## src/rtl/bin2onehot_pkg.sv

```systemverilog
// Shared constants, FSM state type and index decode helpers for bin2onehot_led.
package bin2onehot_pkg;

  localparam int unsigned NUM_LEDS = 18;
  localparam int unsigned IDX_W    = 5;
  localparam int unsigned IDX_OFF  = 0;

  // Largest index that still maps to an LED; 0 is also legal ("all off").
  localparam logic [IDX_W-1:0] IDX_MAX = IDX_W'(NUM_LEDS);

  typedef enum logic [1:0] {
    Idle = 2'd0,
    Hold = 2'd1,
    Gap  = 2'd2
  } state_e;

  // Index k (1..NUM_LEDS) lights bit k-1+IDX_OFF; anything else decodes to all-off.
  function automatic logic [NUM_LEDS-1:0] idx_to_onehot(input logic [IDX_W-1:0] idx);
    logic [NUM_LEDS-1:0] oh;
    oh = '0;
    for (int unsigned i = 0; i < NUM_LEDS; i++) begin
      oh[i] = (idx == IDX_W'(i + 1 - IDX_OFF));
    end
    return oh;
  endfunction

  function automatic logic idx_is_legal(input logic [IDX_W-1:0] idx);
    return (idx <= IDX_MAX);
  endfunction

endpackage

```

## src/rtl/hold_timer.sv

```systemverilog
// Loadable down-counter that saturates at zero and flags when it sits at zero.
module hold_timer #(
  parameter int unsigned Width = 8
) (
  input  logic             clk_i,
  input  logic             rst_i,
  input  logic             load_i,
  input  logic [Width-1:0] load_val_i,
  input  logic             dec_i,
  output logic             zero_o
);

  logic [Width-1:0] cnt_q, cnt_d;

  always_comb begin
    cnt_d = cnt_q;
    if (load_i) begin
      cnt_d = load_val_i;
    end else if (dec_i && (cnt_q != '0)) begin
      cnt_d = cnt_q - 1'b1;
    end
  end

  always_ff @(posedge clk_i) begin
    if (rst_i) begin
      cnt_q <= '0;
    end else begin
      cnt_q <= cnt_d;
    end
  end

  assign zero_o = (cnt_q == '0);

endmodule

```

## src/rtl/bin2onehot_led.sv

```systemverilog
// Binary switch index to one-hot LED display with fixed hold time and a one-cycle gap.
// Optional blinking of the lit LED during hold when BIN2ONEHOT_BLINK_EN is defined.
module bin2onehot_led
  import bin2onehot_pkg::*;
#(
  parameter int unsigned HOLD_CYCLES  = 1000,
  parameter int unsigned BLINK_CYCLES = 100
) (
  input  logic                clk,
  input  logic                rst,
  input  logic                in_valid,
  output logic                in_ready,
  input  logic [IDX_W-1:0]    in_idx,
  output logic [NUM_LEDS-1:0] led,
  output logic                busy,
  output logic                err
);

  if ((HOLD_CYCLES < 2) || (HOLD_CYCLES > 32'd16777215)) begin : g_bad_hold
    $error("HOLD_CYCLES must be in 2..2^24-1");
  end
  if ((BLINK_CYCLES < 1) || (BLINK_CYCLES > HOLD_CYCLES)) begin : g_bad_blink
    $error("BLINK_CYCLES must be in 1..HOLD_CYCLES");
  end

  localparam int unsigned      HoldW    = $clog2(HOLD_CYCLES);
  localparam logic [HoldW-1:0] HoldLoad = HoldW'(HOLD_CYCLES - 1);

  state_e              state_q, state_d;
  logic [NUM_LEDS-1:0] led_q, led_d;
  logic                err_q, err_d;
  logic                xfer;
  logic                idx_legal;
  logic                in_hold;
  logic                hold_load;
  logic                hold_zero;

  assign xfer      = in_valid && (state_q == Idle);
  assign idx_legal = idx_is_legal(in_idx);
  assign in_hold   = (state_q == Hold);
  assign hold_load = xfer && idx_legal;

  hold_timer #(
    .Width(HoldW)
  ) u_hold_timer (
    .clk_i     (clk),
    .rst_i     (rst),
    .load_i    (hold_load),
    .load_val_i(HoldLoad),
    .dec_i     (in_hold),
    .zero_o    (hold_zero)
  );

`ifdef BIN2ONEHOT_BLINK_EN
  localparam int unsigned       BlinkW    = (BLINK_CYCLES > 1) ? $clog2(BLINK_CYCLES) : 1;
  localparam logic [BlinkW-1:0] BlinkLoad = BlinkW'(BLINK_CYCLES - 1);

  logic [NUM_LEDS-1:0] pat_q, pat_d;
  logic                blink_on_q, blink_on_d;
  logic                blink_zero;
  logic                blink_load;

  // The blink timer re-arms itself each time a half-period expires.
  assign blink_load = hold_load || (in_hold && blink_zero);

  hold_timer #(
    .Width(BlinkW)
  ) u_blink_timer (
    .clk_i     (clk),
    .rst_i     (rst),
    .load_i    (blink_load),
    .load_val_i(BlinkLoad),
    .dec_i     (in_hold),
    .zero_o    (blink_zero)
  );

  always_comb begin
    pat_d      = pat_q;
    blink_on_d = blink_on_q;
    if (hold_load) begin
      pat_d      = idx_to_onehot(in_idx);
      blink_on_d = 1'b1;
    end else if (in_hold && blink_zero) begin
      blink_on_d = ~blink_on_q;
    end
  end

  always_ff @(posedge clk) begin
    if (rst) begin
      pat_q      <= '0;
      blink_on_q <= 1'b0;
    end else begin
      pat_q      <= pat_d;
      blink_on_q <= blink_on_d;
    end
  end
`endif

  always_ff @(posedge clk) begin
    if (rst) begin
      state_q <= Idle;
      led_q   <= '0;
      err_q   <= 1'b0;
    end else begin
      state_q <= state_d;
      led_q   <= led_d;
      err_q   <= err_d;
    end
  end

  // Illegal indices never leave Idle, so no hold time is spent on them.
  always_comb begin
    state_d = state_q;
    unique case (state_q)
      Idle: begin
        if (hold_load) begin
          state_d = Hold;
        end
      end
      Hold: begin
        if (hold_zero) begin
          state_d = Gap;
        end
      end
      Gap:     state_d = Idle;
      default: state_d = Idle;
    endcase
  end

  always_comb begin
    in_ready = (state_q == Idle);
    busy     = (state_q == Hold) || (state_q == Gap);
    err_d    = xfer && !idx_legal;
    led_d    = led_q;
    unique case (state_q)
      Idle: begin
        if (xfer) begin
          led_d = idx_to_onehot(in_idx);
        end
      end
      Hold: begin
        if (hold_zero) begin
          led_d = '0;
        end else begin
`ifdef BIN2ONEHOT_BLINK_EN
          led_d = pat_q & {NUM_LEDS{blink_on_d}};
`else
          led_d = led_q;
`endif
        end
      end
      Gap:     led_d = '0;
      default: led_d = '0;
    endcase
  end

  assign led = led_q;
  assign err = err_q;

endmodule
```

## config.mk

```make
export PLATFORM = ihp-sg13g2
export DESIGN_NAME = bin2onehot_led
export DESIGN_NICKNAME = d
export VERILOG_FILES = /design/src/rtl/bin2onehot_pkg.sv /design/src/rtl/hold_timer.sv /design/src/rtl/bin2onehot_led.sv
export SDC_FILE = /design/constraint.sdc
export NUM_CORES = 1
export LEC_CHECK = 0
export ABC_CLOCK_PERIOD_IN_PS = 1300
export BUFFER_PORTS_ARGS = -buffer_cell sg13g2_buf_2
export CORE_MARGIN = 20
export CORE_UTILIZATION = 25
export DETAILED_ROUTE_END_ITERATION = 8
export PLACE_DENSITY_LB_ADDON = 0.05
export SLEW_MARGIN = 20
export SYNTH_ARGS = -nofsm -noshare
export SYNTH_HDL_FRONTEND = slang
export SYNTH_SLANG_ARGS = --single-unit
```

## constraint.sdc

```tcl
create_clock -name clk -period 1.3 [get_ports clk]
set_input_delay 0.26 -clock clk [delete_from_list [all_inputs] [get_ports clk]]
set_output_delay 0.26 -clock clk [all_outputs]
set_load 0.02 [all_outputs]
```

==> results_dict.tcl, run 1 <==
set metrics [dict create \
    die_y_um 151 \
    critPathLaunch "u_hold_timer.cnt_q[5]$_SDFFE_PP0P_" \
    drv_fanout 0 \
    wl_per_cell_um 23.2 \
    syn_area_per_cell_um2 17.3 \
    route.detailed.drc 0 \
    via_per_inst 5.15 \
    ys.flop_type "dfrbpq_1" \
    routed_wl_mm 5.97 \
    ios 29 \
    rsz0062_at_grt "false" \
    powerDensity_nw_per_um2 580 \
    outcome "finished, final reports clean" \
    place_inst 245 \
    drt_pre_antenna_iters 4 \
    dr_total_vias 1324 \
    synth.top_cell.area_share_pct 49.6 \
    antenna_found_initial 0 \
    place_area_um2 3570 \
    fin_skew_ns 0.00282 \
    cts_tree "done" \
    reg2reg_from "u_hold_timer.cnt_q[5]$_SDFFE_PP0P_" \
    drive_gt1_share_pct 18.3 \
    postCtsHoldBufs 0 \
    root_buffer "buf_4" \
    cts_sinks 31 \
    nWellTaps 0 \
    critPathArrivalTime_ns 1.28 \
    critPathRequiredTime_ns 1.41 \
    setup_viol 0 \
    final_cells 257 \
    first_global_vias 1387 \
    dp_hpwl_mm 4.71 \
    coreArea_um2 11700 \
    finalCritPeriodShare_pct 90.6 \
    fin_nets 266 \
    fp-row-count 28 \
    ys.warnings.count 1 \
    grt.total_usage_pct 3.82 \
    netlist_top_cells_area "dfrbpq_1, mux2_1, nor2b_1" \
    hold_path_startpoint "in_valid" \
    antenna_cells 0 \
    drt_iter0_markers 61 \
    min_period_ns 1.18 \
    area_growth_pct 21.8 \
    ys_seq_elements 31 \
    setup.worst_path.end_class "flip-flop" \
    clk_pin_slew_ns 0.04 \
    total_power_mw 2.16 \
    gp_congestion 0.453 \
    cts_made_buffers 9 \
    grt_pass1_wl_mm 9.04 \
    drv_cap 0 \
    start_util_pct 26.2 \
    crit_fanout 8 \
    synthTopCellsByCount "dfrbpq_1, nor2b_1, mux2_1, nor2_1, a21oi_1" \
    dieArea_um2 22700 \
    finalHoldViolations 0 \
    grt_max_degree 9 \
    synth-seq-area-share_pct 49.6 \
    start_kind "flip-flop" \
    clockBufferDepth 2 \
    ir_drop_uv 2970 \
    maxSlewHeadroom_pct 91.6 \
    drv_slew 0 \
    syn_inst 177 \
    synth.most_common_cell "dfrbpq_1" \
    hp-class "in -> reg" \
    fmax_mhz 849 \
    syn_area_um2 3060 \
    synth_cell_types 29 \
    finalInstanceArea_um2 3720 \
    worstSetupPathType "reg -> reg" \
    clkLatencyLatePin_ns 0.22 \
    postRouteAntennaNets 0 \
    setup-tns-final_ns 0 \
    die_w_um 151 \
    overflow 0 \
    p_leak_nw 502 \
    htreeDepth 3 \
    io_buffers 28 \
    worst_pin_slew_ns 0.210 \
    synth_area_leader_cell "dfrbpq_1" \
]
## sequential cells by signal, summed over array words and instances (netlist names)
signal / cells
led: 18
err: 1
u_hold_timer.cnt_q: 10
state_q: 2
## logic make-up after synthesis
family,count (synthesis),synth area share (%)
other cells,1,0.237
flops,31,49.6
mux,20,11.9
simple gates,87,25.9
buf+inv,16,5.04
compound gates,20,6.40
xor+xnor,2,0.949
## area by class of cell
cell class,count,area [µm²]
Fill cell,822,7960
Sequential cell,31,1520
Multi-Input combinational cell,129,1390
Timing Repair Buffer,47,410
Tie cell,31,225
Clock buffer,9,131
Inverter,9,49.0
Clock inverter,1,5.44
## what timing repair did
item	CTS	global route
setup buffers	0	2
endpoints found under the setup margin	0	15
gates resized for setup	0	1
## critical path, cell delays in order, from the launching register on
cell	delay, ns
dfrbpq_1	0.20
nor4_2	0.18
nand2_2	0.11
o21ai_1	0.13
buf_2	0.13
buf_4	0.14
mux2_1	0.17
## metrics by stage
step / utilization [%] / setup slack (ns) / hold slack, ns
floorplan: - / 0.172 / 0.274
global placement: 30.5 / 0.0429 / 0.312
detailed placement: 30.5 / 0.0444 / 0.317
CTS: 31.7 / 0.0273 / 0.217
global route: 31.9 / 0.00301 / 0.229
finish: 31.9 / 0.123 / 0.227
## per-layer routing
layer   vias up  routed length (µm)  track usage, %
Metal3        9                2430            5.91
Metal4        0                  33               0
Metal2      553                3500            9.84
Metal5        -                   0               0
Metal1      762                   -               -
## path summary, 6_finish.rpt
check | to | depth (start not counted) | slack [ns]
worst max register to register | led[14]$_SDFFE_PP0P_ | 6 | 0.12
worst min register to register | u_hold_timer.cnt_q[2]$_SDFFE_PP0P_ | 2 | 0.32
worst min-delay path | err$_SDFF_PP0_ | 3 | 0.23
worst max-delay path | led[14]$_SDFFE_PP0P_ | 6 | 0.12
## cell usage in the layout, fill, tap and decap left out
| cell | count |
|---|---|
| dfrbpq_1 | 31 |
| tiehi | 31 |
| buf_2 | 30 |
| nor2b_1 | 23 |
| mux2_1 | 20 |
| nor2_1 | 18 |
| buf_1 | 15 |
| a21oi_1 | 12 |
| buf_4 | 11 |
| inv_1 | 10 |
| nand3_1 | 9 |
| nand2_1 | 8 |
| nand2b_1 | 6 |
| nor3_1 | 6 |
| o21ai_1 | 4 |
| nand4_1 | 4 |
| and2_1 | 3 |
| nor4_1 | 2 |
| nor3_2 | 2 |
| nand2_2 | 2 |
| a21o_1 | 2 |
| xor2_1 | 1 |
| nor4_2 | 1 |
| nand3b_1 | 1 |
| or3_1 | 1 |
| xnor2_1 | 1 |
| or4_2 | 1 |
| a22oi_1 | 1 |
| a221oi_1 | 1 |
## power by group
part | switching [mW] | total, mW | internal, mW
Clock | 0.232 | 0.487 | 0.255
Sequential | 0.0247 | 1.37 | 1.35
Combinational | 0.165 | 0.300 | 0.135
(Power assumes the default switching activity.)
==> run 2: changes to the inputs <==
--- a/config.mk
+++ b/config.mk
@@ -8,7 +8,7 @@
 export ABC_CLOCK_PERIOD_IN_PS = 1300
 export BUFFER_PORTS_ARGS = -buffer_cell sg13g2_buf_2
 export CORE_MARGIN = 20
-export CORE_UTILIZATION = 25
+export CORE_UTILIZATION = 45
 export DETAILED_ROUTE_END_ITERATION = 8
 export PLACE_DENSITY_LB_ADDON = 0.05
 export SLEW_MARGIN = 20
==> results_dict.tcl, run 2 (synthesis gave the netlist of run 1 again) <==
set metrics [dict create \
    outcome "finished, final reports clean" \
    drt_pre_antenna_iters 4 \
    io_buffers 28 \
    drive_gt1_share_pct 18.8 \
    setup_viol 0 \
    ir_drop_uv 4760 \
    start_kind "flip-flop" \
    drv_slew 0 \
    die_y_um 122 \
    cts_sinks 31 \
    clkLatencyLatePin_ns 0.22 \
    area_growth_pct 21.0 \
    clockBufferDepth 2 \
    grt_pass1_wl_mm 8.37 \
    final_cell_mix "dfrbpq_1, tiehi, buf_2" \
    routed_wl_mm 5.26 \
    crit_fanout 7 \
    post_cts_resized 0 \
    grt.total_usage_pct 5.07 \
    wl_per_cell_um 21.0 \
    setup-tns-final_ns 0 \
    internal-power_mw 1.74 \
    postCtsSetupBuffers 0 \
    rsz0062_at_grt "false" \
    drv_cap 0 \
    power_frac_clock_pct 22.5 \
    fin_skew_ns 0.00656 \
    drv_fanout 0 \
    worstSetupPathType "reg -> reg" \
    postCtsHoldBufs 0 \
    dieArea_um2 15000 \
    start_util_pct 47.0 \
    cts_tree "done" \
    largest_reg_flops 18 \
    powerDensity_nw_per_um2 582 \
    min_period_ns 1.17 \
    antenna_found_initial 0 \
    die_w_um 122 \
    root_buffer "buf_4" \
    drt_iter0_markers 40 \
    critPathArrivalTime_ns 1.28 \
    critPathRequiredTime_ns 1.41 \
    worst_pin_slew_ns 0.195 \
    coreArea_um2 6520 \
    setup.worst_path.end_class "flip-flop" \
    route.detailed.drc 0 \
    dp_hpwl_mm 4.08 \
    power_frac_comb_pct 13.8 \
    gp_congestion 0.522 \
    place_area_um2 3570 \
    fin_util_pct 56.8 \
    seqPwrFrac_pct 63.7 \
    p_leak_nw 194 \
    finalHoldViolations 0 \
    swShare_pct 19.2 \
    dr_total_vias 1345 \
    fp-row-count 21 \
    ios 29 \
    clk_pin_slew_ns 0.04 \
    via_per_inst 5.38 \
    fmax_mhz 852 \
    htreeDepth 3 \
    overflow 0 \
    hp-class "in -> reg" \
    postRouteAntennaNets 0 \
    grt_max_degree 9 \
    cts_made_buffers 9 \
    antenna_cells 0 \
    nWellTaps 0 \
    p_sw_uw 413 \
    finalInstanceArea_um2 3700 \
    fin_nets 259 \
    finalCritPeriodShare_pct 90.2 \
    first_global_vias 1378 \
    maxSlewHeadroom_pct 92.2 \
]
==> run 2: power groups by stage <==
stage | clock [mW] | combinational (mW) | sequential, mW
final | 0.485 | 0.297 | 1.37
after global routing | 0.538 | 0.324 | 1.38
after CTS | 0.500 | 0.296 | 1.37
after detailed placement | 0 | 0.295 | 1.39
after global placement | 0 | 0.291 | 1.39
after floorplan | 0 | 0.223 | 1.38
==> run 2: routing by layer <==
metal | vias up | routed length (µm) | GRT usage, % | part of all wire, %
Metal2 | 569 | 2870 | 12.9 | 55
Metal4 | 2 | 163 | 0.0932 | 3.1
Metal5 | - | 1 | 0 | 0.019
Metal3 | 28 | 2220 | 7.94 | 42
Metal1 | 746 | - | - | -
==> run 2: per-stage QoR <==
stage	total power [mW]	std cells	worst slack [ns]	hold slack (ns)
2_1_floorplan	1.61	207	0.172	0.274
3_3_place_gp	1.68	240	0.154	0.301
3_5_place_dp	1.68	240	0.140	0.302
4_1_cts	2.17	250	0.125	0.212
5_1_grt	2.24	250	0.0463	0.222
6_report	2.15	250	0.127	0.228
==> run 2: final timing paths <==
check                                     start                       to  slack [ns]  cells after the start
max reg2reg  u_hold_timer.cnt_q[7]$_SDFFE_PP0P_      led[9]$_SDFFE_PP0P_        0.13                      6
max          u_hold_timer.cnt_q[7]$_SDFFE_PP0P_      led[9]$_SDFFE_PP0P_        0.13                      6
min                                    in_valid           err$_SDFF_PP0_        0.23                      3
min reg2reg  u_hold_timer.cnt_q[9]$_SDFFE_PP0P_  state_q[1]$_SDFFE_PP0P_        0.32                      1
==> run 2: final cells by class <==
class	count	area [µm²]
clock inverter	1	5.44
tie	31	225
sequential	31	1520
multi-input combinational	129	1380
timing repair buffer	40	394
inverter	9	49.0
clock buffer	9	131
fill	359	2810
==> run 2: worst max-delay path, cell delays in order (launching register included) <==
cell and delay [ns]:
dfrbpq_1 0.20, nor3_1 0.19, nand2_2 0.13, o21ai_1 0.11
buf_2 0.16, buf_8 0.11, mux2_1 0.16
==> run 3: changes to the inputs <==
--- a/config.mk
+++ b/config.mk
@@ -8,9 +8,10 @@
 export ABC_CLOCK_PERIOD_IN_PS = 1300
 export BUFFER_PORTS_ARGS = -buffer_cell sg13g2_buf_2
 export CORE_MARGIN = 20
-export CORE_UTILIZATION = 45
+export CORE_UTILIZATION = 50
 export DETAILED_ROUTE_END_ITERATION = 8
 export PLACE_DENSITY_LB_ADDON = 0.05
+export SETUP_SLACK_MARGIN = 0.1
 export SLEW_MARGIN = 20
 export SYNTH_ARGS = -nofsm -noshare
 export SYNTH_HDL_FRONTEND = slang
==> results_dict.tcl, run 3 (synthesis gave the netlist of run 1 again) <==
set metrics [dict create \
    outcome "finished, final reports clean" \
    routed_wl_mm 5.33 \
    grt.total_usage_pct 5.46 \
    grt_max_degree 9 \
    dp_hpwl_mm 4.15 \
    ir_drop_uv 3510 \
    antenna_cells 0 \
    coreArea_um2 5580 \
    setup.worst_path.end_class "flip-flop" \
    drt_iter0_markers 92 \
    dr_total_vias 1380 \
    clockBufferDepth 2 \
    clkLatencyLatePin_ns 0.22 \
    start_util_pct 54.8 \
    setup-tns-final_ns 0 \
    gp_congestion 0.518 \
    antenna_found_initial 0 \
    postRouteAntennaNets 0 \
    critPathRequiredTime_ns 1.40 \
    fmax_mhz 884 \
    worst_pin_slew_ns 0.214 \
    nWellTaps 0 \
    dieArea_um2 14000 \
    area_growth_pct 22.0 \
    dr.max_layer_used "Metal5" \
    critPathLaunch "u_hold_timer.cnt_q[4]$_SDFFE_PP0P_" \
    rsz0062_at_grt "true" \
    power_frac_comb_pct 14.2 \
    worstSetupPathType "reg -> reg" \
    root_buffer "buf_4" \
    final_cell_mix "dfrbpq_1, tiehi, buf_2" \
    metal2_length_mm 2.70 \
    finalCritPeriodShare_pct 87.0 \
    drv_cap 0 \
    p_leak_nw 131 \
    maxSlewHeadroom_pct 91.5 \
    die_w_um 118 \
    fp-row-count 19 \
    drive_gt1_share_pct 19.3 \
    metal4_length_um 75 \
    min_period_ns 1.13 \
    drt_pre_antenna_iters 4 \
    finalHoldViolations 0 \
    cts_tree "done" \
    via_per_inst 5.43 \
    total_power_mw 2.16 \
    wl_metal3_mm 2.54 \
    drv_slew 0 \
    cts_made_buffers 9 \
    grt_pass1_wl_mm 8.35 \
    hold_path_startpoint "in_valid" \
    whs_ns 0.238 \
    fin_skew_ns 0.00579 \
    route.detailed.drc 0 \
    fin_nets 263 \
    clk_pin_slew_ns 0.04 \
    crit_fanout 6 \
    largest_reg_flops 18 \
    htreeDepth 3 \
    wl_per_cell_um 21.0 \
    drv_fanout 0 \
    ios 29 \
    overflow 0 \
    p_sw_uw 413 \
    seqPwrFrac_pct 63.8 \
    reg2reg_from "u_hold_timer.cnt_q[4]$_SDFFE_PP0P_" \
    setup_viol 0 \
    start_kind "flip-flop" \
    critPathArrivalTime_ns 1.23 \
    postCtsHoldBufs 0 \
    power_frac_clock_pct 22.0 \
    cts_sinks 31 \
    fillers 298 \
    hp-class "in -> reg" \
    io_buffers 28 \
    swShare_pct 19.2 \
    powerDensity_nw_per_um2 578 \
    die_y_um 118 \
    internal-power_mw 1.74 \
    first_global_vias 1424 \
]
run 3: through the flow:
stage          cells  setup WS (ns)  instance area (µm²)  util [%]
3_5_place_dp     240         0.0472                 3540      63.4
4_1_cts          250          0.108                 3690      66.0
2_1_floorplan    207          0.172                 3280         -
3_3_place_gp     240         0.0973                 3540      63.4
5_1_grt          254         0.0864                 3730      66.8
6_report         254          0.169                 3730      66.8
run 3: worst max-delay path, stage by stage (launching register included):
cell and delay, ns:
dfrbpq_1 0.20, nor4_2 0.20, nand2_2 0.10, o21ai_1 0.11, buf_4 0.13, buf_4 0.11
mux2_1 0.16
run 3: layer usage:
metal	track usage, %	vias to the layer above
Metal1	-	748
Metal2	13.0	603
Metal3	9.26	25
Metal4	0	4
Metal5	0	-
run 3: power by group through the flow:
stage / Combinational (mW) / Sequential, mW / Clock [mW]
6_report: 0.306 / 1.38 / 0.475
5_1_grt: 0.336 / 1.38 / 0.523
4_1_cts: 0.288 / 1.38 / 0.486
3_5_place_dp: 0.285 / 1.39 / 0
3_3_place_gp: 0.281 / 1.39 / 0
2_1_floorplan: 0.223 / 1.38 / 0
run 3: final timing paths:
path                                                            to  slack, ns  cells after the start
worst max-delay path                           led[3]$_SDFFE_PP0P_       0.17                      6
worst max register to register                 led[3]$_SDFFE_PP0P_       0.17                      6
worst min register to register  u_hold_timer.cnt_q[4]$_SDFFE_PP0P_       0.34                      2
worst min-delay path                                err$_SDFF_PP0_       0.24                      3
run 3: cell type report:
type | instances | area, µm² | share of cell area (%)
multi-input cells | 129 | 1400 | 37.5
clock buffers | 9 | 131 | 3.50
inverters | 9 | 49.0 | 1.31
flip-flops and latches | 31 | 1520 | 40.7
tie cells | 31 | 225 | 6.03
clock inverters | 1 | 5.44 | 0.146
repair buffers | 44 | 403 | 10.8
run 3: what timing repair did:
action	in CTS	in global routing
resized for setup	2	2
pin swaps	0	3
setup buffers	0	4
endpoints found under the setup margin	10	15
